File: src/rtl/moving_average_multichannel.sv
// Multichannel power-of-two moving average.
//
// Up to CHANNELS time-interleaved sample streams share one datapath. Each channel
// keeps a running sum of its last 2^k samples (k = win_log2, changeable at run
// time up to MAX_N). The average is the sum shifted right by k, so a partially
// filled window is still divided by the full 2^k.
//
// Ports:
//   clk, reset_n       clock, asynchronous active-low reset
//   cfg_load           pulse: adopt cfg_win_log2 (clamped to MAX_N), flush all channels
//   cfg_win_log2       requested window log2
//   in_valid/chan/data sample input; channels >= CHANNELS are ignored
//   out_valid/chan     average qualifier and channel tag, 2 cycles after the sample
//   out_data           signed average
//   out_full           channel window held 2^k samples when this average was formed
//   win_log2           currently active window log2
module moving_average_multichannel #(
    parameter int DATA_WIDTH = 16,
    parameter int MAX_N      = 3,
    parameter int CHANNELS   = 4,
    parameter int ROUND      = 0,
    localparam int KW = (MAX_N > 0) ? $clog2(MAX_N + 1) : 1,
    localparam int CW = (CHANNELS > 1) ? $clog2(CHANNELS) : 1
) (
    input  logic                         clk,
    input  logic                         reset_n,
    input  logic                         cfg_load,
    input  logic [KW-1:0]                cfg_win_log2,
    input  logic                         in_valid,
    input  logic [CW-1:0]                in_chan,
    input  logic signed [DATA_WIDTH-1:0] in_data,
    output logic                         out_valid,
    output logic [CW-1:0]                out_chan,
    output logic signed [DATA_WIDTH-1:0] out_data,
    output logic                         out_full,
    output logic [KW-1:0]                win_log2
);
    localparam int AW    = DATA_WIDTH + MAX_N;
    localparam int DEPTH = 1 << MAX_N;
    localparam int CNTW  = MAX_N + 1;

    // Per-channel state
    logic signed [AW-1:0]         acc_q  [CHANNELS];
    logic [CNTW-1:0]              cnt_q  [CHANNELS];
    logic [MAX_N-1:0]             wptr_q [CHANNELS];
    logic signed [DATA_WIDTH-1:0] hist_q [CHANNELS][DEPTH];
    logic [KW-1:0]                win_log2_q;

    // Stage 1: updated sum plus the k it must be divided by
    logic                         s1_valid_q;
    logic [CW-1:0]                s1_chan_q;
    logic signed [AW-1:0]         s1_acc_q;
    logic                         s1_full_q;
    logic [KW-1:0]                s1_k_q;

    logic                         in_range;
    logic                         accept;
    logic [CW-1:0]                ch_idx;
    logic [CNTW-1:0]              win;
    logic [CNTW-1:0]              cnt_cur;
    logic [CNTW-1:0]              cnt_nxt;
    logic [MAX_N-1:0]             wptr_cur;
    logic [MAX_N-1:0]             old_idx;
    logic                         full_before;
    logic signed [AW-1:0]         sample_ext;
    logic signed [AW-1:0]         drop;
    logic signed [AW-1:0]         acc_nxt;

    logic signed [AW:0]           rnd;
    logic signed [AW:0]           sum;
    logic signed [DATA_WIDTH-1:0] avg_d;

    // Channel state is committed in the accepting cycle, so a back-to-back sample
    // on the same channel already sees the updated acc/cnt/wptr.
    always_comb begin
        in_range    = int'(in_chan) < CHANNELS;
        accept      = in_valid && !cfg_load && in_range;
        ch_idx      = in_range ? in_chan : '0;
        win         = CNTW'(1) << win_log2_q;
        cnt_cur     = cnt_q[ch_idx];
        wptr_cur    = wptr_q[ch_idx];
        full_before = (cnt_cur == win);
        // Oldest sample of a full window; for W = 2^MAX_N this is the slot being overwritten.
        old_idx     = wptr_cur - win[MAX_N-1:0];
        sample_ext  = {{MAX_N{in_data[DATA_WIDTH-1]}}, in_data};
        drop        = '0;
        if (full_before) begin
            drop = {{MAX_N{hist_q[ch_idx][old_idx][DATA_WIDTH-1]}}, hist_q[ch_idx][old_idx]};
        end
        acc_nxt     = acc_q[ch_idx] + sample_ext - drop;
        cnt_nxt     = full_before ? cnt_cur : cnt_cur + CNTW'(1);
    end

    always_ff @(posedge clk or negedge reset_n) begin
        if (!reset_n) begin
            win_log2_q <= KW'(MAX_N);
            for (int c = 0; c < CHANNELS; c++) begin
                acc_q[c]  <= '0;
                cnt_q[c]  <= '0;
                wptr_q[c] <= '0;
            end
        end else if (cfg_load) begin
            win_log2_q <= (int'(cfg_win_log2) > MAX_N) ? KW'(MAX_N) : cfg_win_log2;
            for (int c = 0; c < CHANNELS; c++) begin
                acc_q[c]  <= '0;
                cnt_q[c]  <= '0;
                wptr_q[c] <= '0;
            end
        end else if (accept) begin
            acc_q[ch_idx]  <= acc_nxt;
            cnt_q[ch_idx]  <= cnt_nxt;
            wptr_q[ch_idx] <= wptr_cur + MAX_N'(1);
        end
    end

    // History is never read before it is written, so it carries no reset.
    always_ff @(posedge clk) begin
        if (accept) begin
            hist_q[ch_idx][wptr_cur] <= in_data;
        end
    end

    always_ff @(posedge clk or negedge reset_n) begin
        if (!reset_n) begin
            s1_valid_q <= 1'b0;
            s1_chan_q  <= '0;
            s1_acc_q   <= '0;
            s1_full_q  <= 1'b0;
            s1_k_q     <= '0;
        end else begin
            s1_valid_q <= accept;
            s1_chan_q  <= ch_idx;
            s1_acc_q   <= acc_nxt;
            s1_full_q  <= (cnt_nxt == win);
            // k travels with the sum so averages in flight across cfg_load keep the old k.
            s1_k_q     <= win_log2_q;
        end
    end

    // One guard bit keeps the rounding add from overflowing the signed sum.
    always_comb begin
        rnd = '0;
        if (ROUND != 0 && s1_k_q != '0) begin
            rnd = (AW + 1)'(1) << (s1_k_q - KW'(1));
        end
        sum   = {s1_acc_q[AW-1], s1_acc_q} + rnd;
        avg_d = DATA_WIDTH'(sum >>> s1_k_q);
    end

    always_ff @(posedge clk or negedge reset_n) begin
        if (!reset_n) begin
            out_valid <= 1'b0;
            out_chan  <= '0;
            out_data  <= '0;
            out_full  <= 1'b0;
        end else begin
            out_valid <= s1_valid_q;
            out_chan  <= s1_chan_q;
            out_data  <= avg_d;
            out_full  <= s1_full_q;
        end
    end

    assign win_log2 = win_log2_q;

endmodule

File: config.mk
export PLATFORM = ihp-sg13g2
export DESIGN_NAME = moving_average_multichannel
export DESIGN_NICKNAME = d
export VERILOG_FILES = /design/src/rtl/moving_average_multichannel.sv
export SDC_FILE = /design/constraint.sdc
export NUM_CORES = 1
export LEC_CHECK = 0
export ABC_AREA = 1
export CAP_MARGIN = 20
export CORE_MARGIN = 24
export CORE_UTILIZATION = 30
export DETAILED_ROUTE_END_ITERATION = 6
export DONT_BUFFER_PORTS = 1
export RECOVER_POWER = 100
export SYNTH_ARGS = -nofsm -noshare
export SYNTH_HDL_FRONTEND = slang
export SYNTH_SLANG_ARGS = --single-unit
File: constraint.sdc
create_clock -name clk -period 3.73 [get_ports clk]
set_input_delay 0.373 -clock clk [delete_from_list [all_inputs] [get_ports clk]]
set_output_delay 0.373 -clock clk [all_outputs]
set_load 0.01 [all_outputs]
Word-level counts from Yosys, hierarchy flattened --
Memories as Yosys holds them, arrays and structs flattened. Cells that the tools add are included.
Storage, ports and cells: register bits after elaboration 151, memory bits (writable) 512, output and inout bits 22, logic and storage cells 78, memories kept 1
Memory list:
- hist_q | words 4, bits a word 128, rd ports 1, clocked after memory_dff 0, wr ports 1, RTL line 46 | logic signed [DATA_WIDTH-1:0] hist_q [CHANNELS][DEPTH];
Cells by class: add/sub/neg operators 5, $lt $le $gt $ge 5, equal/unequal tests 2, shifts and indexed selects 2, multiplexer cells 33, bitwise operators 3, reduce and logical (&&, ||, !) cells 5
Operator list (number):
- two-way mux 76 bit | 2
- two-way mux 128 bit | 1
- two-way mux 16 bit | 5
- bitwise mux 76 bit | 1
- two-way mux 19 bit | 4
- binary-select mux 16 bit (select 3 bit) | 1
- demux 16 bit (select 3 bit) | 1
- binary-select mux 19 bit (select 2 bit) | 1
- demux 19 bit (select 2 bit) | 1
- two-way mux 12 bit | 2
- adder 19 x 16 -> 19 bit | 1
- >>> shifter 19 x 2 -> 16 bit | 1
- subtractor 19 bit | 1
- bitwise mux 16 bit | 1
- two-way mux 4 bit | 4
- bitwise mux 12 bit | 1
- two-way mux 3 bit | 3
- binary-select mux 4 bit (select 2 bit) | 1
- demux 4 bit (select 2 bit) | 1
- equality test 4 bit | 2
- greater-or-equal comparator 4 bit (second input constant) | 2
- inverter 3 -> 4 bit | 2
- binary-select mux 3 bit (select 2 bit) | 1
- demux 3 bit (select 2 bit) | 1
- other kinds (12) | 14

Logic depth before layout (Yosys ltp) --
Gate-level depths: netlist of run 1.
word-level depth 14, mapped depth 43, gate-level depth less buffers 39

Worst setup path after synthesis of run 1 --
OpenSTA, ideal clock, no wires.
path kind in2reg, start point in in_chan[0], end point reg acc_q[75] (netlist bit), setup time 120 ps, data arrival time 2900 ps, slack 710 ps, stages 35, buffers on the path 9, cell sequence buf_8 inv_8 nand2_1 buf_8 inv_8 buf_8 buf_4 buf_8 buf_8 buf_4 buf_4 a22oi_1 nand3_1 a21oi_1 o21ai_1 nand3_1 xnor2_1 xor2_1 xor2_1 nand3_1 nand2_2 nand3_1 nand2_2 nand2_2 nand2_2 nand2_2 nand2_2 nand2_2 nand2_2 nand2_1 nand2_2 nand3_1 buf_4 nand3_1 nand2_1
On the way: cells in the longest elaborated chain, start to end 14, elaborated cells on any way between the ends 28, classes of those cells add/sub: 3; order compare: 2; eq/ne: 1; mux: 18; bitwise: 2; reduce/logical: 1; memory: 1
Ends and longest elaborated chain:
- start, declared | RTL line 30 | input logic [CW-1:0] in_chan,
- inverter 2 -> 3 bit (not written as such)
- binary-select mux 3 bit (select 2 bit) | RTL line 81 | wptr_cur = wptr_q[ch_idx];
- two-way mux 3 bit (not written as such) (2 in a row) | RTL line 81
- subtractor 3 bit | RTL line 84 | old_idx = wptr_cur - win[MAX_N-1:0];
- inverter 3 -> 4 bit (not written as such) | RTL line 88 | drop = {{MAX_N{hist_q[ch_idx][old_idx][DATA_WIDTH-1]}}, hist_q[ch_idx][old_idx]};
- binary-select mux 16 bit (select 3 bit) | RTL line 88
- two-way mux 16 bit (not written as such) (2 in a row) | RTL line 88
- two-way mux 19 bit | RTL line 87 | if (full_before) begin
- subtractor 19 bit | RTL line 90 | acc_nxt = acc_q[ch_idx] + sample_ext - drop;
- bitwise mux 76 bit (*) | RTL line 110 | acc_q[ch_idx] <= acc_nxt;
- two-way mux 76 bit (*) | RTL line 109 | end else if (accept) begin
- two-way mux 76 bit (*) | RTL line 102 | end else if (cfg_load) begin
- end signal, assigned by index | RTL line 110
- end, declared | RTL line 43 | logic signed [AW-1:0] acc_q [CHANNELS];
Every way passes the cells marked *; elsewhere a longest branch is shown, timed or not. The select of a mux whose other input is x is not followed. A chain may end at the register's enable or synchronous reset.

Worst setup path in the final report of run 1 --
start point in in_chan[1], end point reg acc_q[18] (netlist bit)
The elaborated chain is that of the path after synthesis.

==> results of run 1 <==
==> area by class of cell <==
cell class,count,share of cell area
clock inverters,1,0.0000827
repair buffers,447,0.0547
tie cells,512,0.0565
flip-flops and latches,663,0.494
multi-input cells,2260,0.305
clock buffers,113,0.0779
inverters,147,0.0125
==> worst min-delay path by stage <==
stage	cells after the start	endpoint	from	slack (ps)
after detailed placement	0	out_chan[0]$_DFF_PN0_	s1_chan_q[0]$_DFF_PN0_	180
final	0	s1_chan_q[0]$_DFF_PN0_	in_chan[0]	60
after global routing	0	s1_chan_q[0]$_DFF_PN0_	in_chan[0]	8
after global placement	0	out_valid$_DFF_PN0_	s1_valid_q$_DFF_PN0_	180
after floorplan	0	out_chan[0]$_DFF_PN0_	s1_chan_q[0]$_DFF_PN0_	180
after CTS	0	s1_chan_q[0]$_DFF_PN0_	in_chan[0]	20
==> power by group <==
part           switching (mW)  internal (mW)  total, mW
sequential              0.217           10.5       10.7
clock                    2.19           4.39       6.59
combinational            1.33          0.668       1.99
==> logic make-up (layout without fill, tap and decap cells) <==
family | Yosys count | count (layout) | synth area share
compound gates | 1058 | 1058 | 0.179
xor+xnor | 58 | 58 | 0.0148
buf+inv | 472 | 708 | 0.0766
flops | 663 | 663 | 0.571
other cells | 1 | 512 | 0.000128
simple gates | 1144 | 1144 | 0.159
==> routing by layer <==
metal / vias up / GRT usage / wire [um]
Metal4: 6 / 0.00157 / 5150
Metal5: - / 0 / 80
Metal1: 13000 / - / -
Metal2: 12000 / 0.159 / 62000
Metal3: 593 / 0.107 / 54200
==> sequential cells by signal (all words and copies together) (netlist names) <==
| register | cells |
|---|---|
| out_full | 1 |
| cnt_q | 16 |
| s1_acc_q | 19 |
| s1_k_q | 2 |
| win_log2 | 2 |
| acc_q | 76 |
| s1_full_q | 1 |
| s1_valid_q | 1 |
| out_data | 16 |
| wptr_q | 12 |
| out_valid | 1 |
| out_chan | 2 |
| hist_q | 512 |
| s1_chan_q | 2 |
==> cells in the final DEF (no fill, tap or decap), drive strengths merged <==
| cell | n |
|---|---|
| nand3 | 171 |
| a21oi | 95 |
| a22oi | 283 |
| nor3 | 2 |
| xor2 | 20 |
| o21ai | 664 |
| and3 | 7 |
| dfrbpq | 663 |
| inv | 148 |
| nor2 | 49 |
| and2 | 30 |
| xnor2 | 38 |
| nor2b | 26 |
| or2 | 9 |
| nand4 | 1 |
| nand2b | 45 |
| buf | 560 |
| tiehi | 512 |
| a21o | 16 |
| nand2 | 804 |
==> worst max-delay path: cells and delay by family <==
family | cells | cell delay [ps]
compound gates | 3 | 360
xor+xnor | 2 | 280
buf+inv | 6 | 1050
simple gates | 21 | 1580
==> metrics by stage <==
step                      total power [mW]  setup WS [ps]  instances   util
after global placement                12.7            103       4027  0.324
final                                 19.3            279       4143  0.351
after detailed placement              12.7           36.9       4027  0.324
after CTS                             19.3            202       4141  0.351
after global routing                  19.8           16.5       4143  0.351
after floorplan                       12.1            710       3907      -
==> repair_timing <==
| item | CTS | global route |
|---|---|---|
| setup endpoints to repair | 0 | 28 |
| setup buffers | 0 | 2 |
| gates resized for setup | 0 | 4 |
==> flow_summary.ini, run 1 <==
[outcome]
outcome = finished, violations left
violations = fanout limit

[setup_path]
slowest_delay_ps = 250
required_ps = 3940
slowest_stage = buf_1
worstPathMaxFanout = 10
reg2reg_depth = 33
r2r-end = acc_q[18]$_DFFE_PN0P_
arrival_ps = 3670
endpoint_kind = register
cp-startpoint = in_chan[1]
startpoint_type = primary input
critPathKind = primary input to register
r2r-start = wptr_q[3]$_DFFE_PN0P_
critPathCapture = acc_q[18]$_DFFE_PN0P_
crit_top_cell = nand2_2
r2r_slack_ps = 290

[timing]
period_needed_ps = 3450
fmax_ghz = 0.290
relSlewSlack = 0.775
whs_ps = 62.6
grt_setup_unrepaired = false
tightest_slew_ps = 563
setup_violations = 0
finalHoldViolCount = 0
finalSetupTns_ps = 0
period_share = 0.925
drv_fanout = 1
fin_skew_ps = 17.9
drv_slew = 0

[floorplanning]
tap_cells = 0
initial_core_util = 0.303
die-area_um2 = 234000
fp.dieH_um = 484
top_level_ports = 46
fp-row-count = 114
die_x_um = 484
core_um2 = 188000

[drt]
antenna_left = 0
drtPass1Iterations = 5
wl_per_cell_um = 29.3
drt_iter0_markers = 1489
wirelength_mm = 121
via_per_inst = 6.18
drc = 0
vias = 25600

[finish]
fill_cells = 11900
diodes = 0
multi_input_area_um2 = 20100
num-nets-final = 4155
final_area_um2 = 65800
syn_to_final_growth_pct = 15.6
register_area_um2 = 32500
drive_gt1_frac = 0.0562

[clocking]
clk_latency_ps = 350
ctsHoldBuffers = 0
cts.root.buffer_cell = buf_16
htreeDepth = 4
clk_pin_slew_ps = 20
cts.path.max_buffers = 3
numClockSinks = 663
cts_buffers = 100
cts_tree = done

[grt]
grt.total_usage = 0.0657
grt_pass1_vias = 25700
overflow = 0
grt_start_max_net_pins = 152
antenna_found_initial = 0
grt_pass1_wl_mm = 183

[logic_synthesis]
synth.most_common_cell = nand2_1
ys_seq_area_frac = 0.571
yosysTopAreaCellShare = 0.571
synth_largest_area_cell = dfrbpq_1
synth.area.top_cells = dfrbpq_1 (57%), o21ai_1 (11%), nand2_1 (9.8%)
ys_ff_latch = 663
ys.flop_type = dfrbpq_1
ys_warn_count = 1
synth_cell_types = 30
yosys-top-cells-count = nand2_1 (766), o21ai_1 (664), dfrbpq_1 (663)
synthCells = 3396
synth_area_um2 = 56900
avgSynthCellArea_um2 = 16.8

[power]
irDropWorstVdd_v = 0.00643
p_per_area_nw_per_um2 = 293
leakagePower_nw = 7950

[worst_hold_path]
hp-class = primary input to register

[place]
io_buffers = 0
placed_area_um2 = 60700
place_hpwl_mm = 92.8
gp_congestion = 0.471

[run]
maxCapViolations = 0
No activity file was read; power rests on OpenSTA's default activity.
==> inputs of run 2 (changes only) <==
- ABC_AREA: 1 -> unset
==> flow_summary.ini, run 2 <==
[setup_path]
endpoint_kind = register
startpoint_type = register
slowest_stage = dfrbpq_1
r2r-end = acc_q[37]$_DFFE_PN0P_
worstPathMaxFanout = 6
reg2reg_depth = 21
crit_buf_inv = 5
r2r_slack_ps = 380
required_ps = 3990
critical-path-top-delay-family = simple AND/OR/NAND/NOR gates
path_cells = inv_1 > nand2_1 > nand4_1 > buf_4 > xnor2_1 > buf_4 > buf_1 > mux4_1 > and2_1 > a221oi_1 > a22oi_1 > and3_1 > o21ai_1 > a221oi_1 > buf_2 > a221oi_1 > a21o_1 > nand3_1 > and4_1 > or4_1 > o21ai_1
slowest_delay_ps = 290
critPathKind = register to register
r2r-start = win_log2[0]$_DFFE_PN1P_
crit_top_cell = a221oi_1
arrival_ps = 3610

[clocking]
cts.root.buffer_cell = buf_16
clk_pin_slew_ps = 30
clk_latency_ps = 400
htreeDepth = 4
cts.path.max_buffers = 3
cts_buffers = 100
numClockSinks = 663
cts_tree = done

[power]
seqPwrFrac = 0.558
p_int_mw = 15.7
swShare = 0.170
switchingPower_mw = 3.21
irDropWorstVdd_v = 0.00504
leakagePower_nw = 8610
p_per_area_nw_per_um2 = 268
comb_power_share = 0.092
p_total_mw = 18.9
power_frac_clock = 0.349

[drt]
via_per_inst = 6.43
vias = 22200
drt_iter0_markers = 1276
wl_per_cell_um = 36.2
drc = 0
antenna_left = 0
wirelength_mm = 125
drtPass1Iterations = 4

[grt]
overflow = 0
grt.total_usage = 0.0631
grt_pass1_vias = 23000
grt_pass1_wl_mm = 181
antenna_found_initial = 0
grt_start_max_net_pins = 180

[timing]
drv_fanout = 9
grt_setup_unrepaired = true
finalHoldViolCount = 0
fin_skew_ps = 69.7
fmax_ghz = 0.298
tightest_slew_ps = 1400
setup_ws_ps = 375
period_needed_ps = 3350
drv_slew = 0
relSlewSlack = 0.443
period_share = 0.899
setup_violations = 0

[logic_synthesis]
yosysTopAreaCellShare = 0.532
synth_largest_area_cell = dfrbpq_1
synthCells = 2746
avgSynthCellArea_um2 = 22.2
synth_xor_area_frac = 0.0157
yosys.area_share.simple = 0.0783
ys_ff_latch = 663
synth-compound-area-share = 0.0626
yosys-mux-area-fraction = 0.253
synth_area_um2 = 61000
synth.most_common_cell = dfrbpq_1
ys_seq_area_frac = 0.532
synth.area.top_cells = dfrbpq_1 (53%), mux2_1 (14%), mux4_1 (11%)
ys.flop_type = dfrbpq_1
synth_cell_types = 39
synth_comb_area_leader = multiplexers
yosys-top-cells-count = dfrbpq_1 (663), mux2_1 (474), nand2_1 (310)
ys_warn_count = 1

[finish]
multi_input_area_um2 = 25100
fill_cells = 12300
register_area_um2 = 32500
syn_to_final_growth_pct = 15.5
top_register = hist_q
final_util = 0.351
final_common_cell = dfrbpq_1
largest_reg_flops = 512
diodes = 0
drive_gt1_frac = 0.0613
final_cell_mix = dfrbpq_1 (663), tiehi (512), mux2_1 (469)
num-nets-final = 3468
top_regs = hist_q: 512 flops, acc_q: 76 flops, s1_acc_q: 19 flops

[floorplanning]
die_x_um = 499
fp-row-count = 118
tap_cells = 0
initial_core_util = 0.303
top_level_ports = 46
fp.dieH_um = 499
die-area_um2 = 249000
core_um2 = 201000

[outcome]
outcome = finished, violations left
violations = capacitance limit, fanout limit

[worst_hold_path]
hold_path_end = s1_chan_q[1]$_DFF_PN0_
hp-class = primary input to register
hold_start = in_chan[1]
min_path_cells = 0

[run]
maxCapViolations = 1

[place]
io_buffers = 0
post-place-ws_ps = -421
gp_congestion = 0.467
place_hpwl_mm = 88.3
-- run 2: cell count changes in the layout (fill, tap and decap cells not counted), moves of 57 or more --
cell     before  now
mux2_1        0  469
nand2_1     767  308
o21ai_1     664  264
a22oi_1     283   23
mux4_1        0  180
nand3_1     171   38
buf_1       378  294
inv_1       144   87
-- run 2: through the flow --
step | std cells | setup TNS, ps | area, um^2 | hold WS [ps]
after floorplan | 3257 | 0 | 64700 | 184
after global placement | 3306 | -5100 | 64900 | 184
after detailed placement | 3306 | -8640 | 64900 | 184
after CTS | 3424 | 0 | 70100 | 16.7
after global routing | 3456 | -431 | 70500 | -0.647
final | 3456 | 0 | 70500 | 105
-- run 2: worst max-delay path by stage --
stage	startpoint	endpoint	slack, ps	cells past startpoint
detailed placement	in_chan[1]	acc_q[37]$_DFFE_PN0P_	-420	20
floorplan	in_chan[1]	acc_q[18]$_DFFE_PN0P_	460	24
finish	win_log2[0]$_DFFE_PN1P_	acc_q[37]$_DFFE_PN0P_	380	21
global placement	in_chan[0]	acc_q[56]$_DFFE_PN0P_	-330	22
global route	in_chan[1]	s1_acc_q[17]$_DFF_PN0_	-70	24
CTS	in_chan[1]	acc_q[56]$_DFFE_PN0P_	20	19
-- run 2: cell families after synthesis --
family,count (synthesis)
xor+xnor,66
compound gates,389
other cells,1
buf+inv,389
simple gates,584
mux,654
flops,663
-- run 2: timing repair --
item                                   4_1_cts  5_1_grt
setup buffers                                0       15
endpoints found under the hold margin        2      223
resized for setup                            0       27
setup endpoints to repair                    0       10
hold buffers                                 4       17
-- run 2: layout make-up --
cell class,instances,area share
inverter,87,0.00675
tie,512,0.0527
clock inverter,1,0.0000772
timing repair buffer,387,0.0513
multi-input combinational,1693,0.356
clock buffer,113,0.0727
sequential,663,0.461
-- run 2: worst register-to-register path, delay by kind of cell (launching register included) --
family,cells,stage delay [ps]
simple gates,7,1000
mux,1,200
buf+inv,5,720
xor+xnor,1,160
compound gates,7,900
flops,1,290
-- run 2: power groups by stage --
| stage | Combinational (mW) | Sequential, mW | Clock (mW) |
|---|---|---|---|
| 3_3_place_gp | 1.67 | 10.6 | 0 |
| 6_report | 1.75 | 10.6 | 6.60 |
| 4_1_cts | 1.70 | 10.6 | 6.63 |
| 5_1_grt | 1.94 | 10.6 | 6.91 |
| 2_1_floorplan | 1.34 | 10.6 | 0 |
| 3_5_place_dp | 1.69 | 10.6 | 0 |
-- run 2: metal layers --
| layer | share of wire | track usage | wire length [um] | vias to the layer above |
|---|---|---|---|---|
| Metal5 | 0.0035 | 0.000811 | 434 | - |
| Metal3 | 0.45 | 0.103 | 56200 | 430 |
| Metal4 | 0.028 | 0.00194 | 3500 | 6 |
| Metal1 | - | - | - | 11300 |
| Metal2 | 0.52 | 0.151 | 65000 | 10500 |
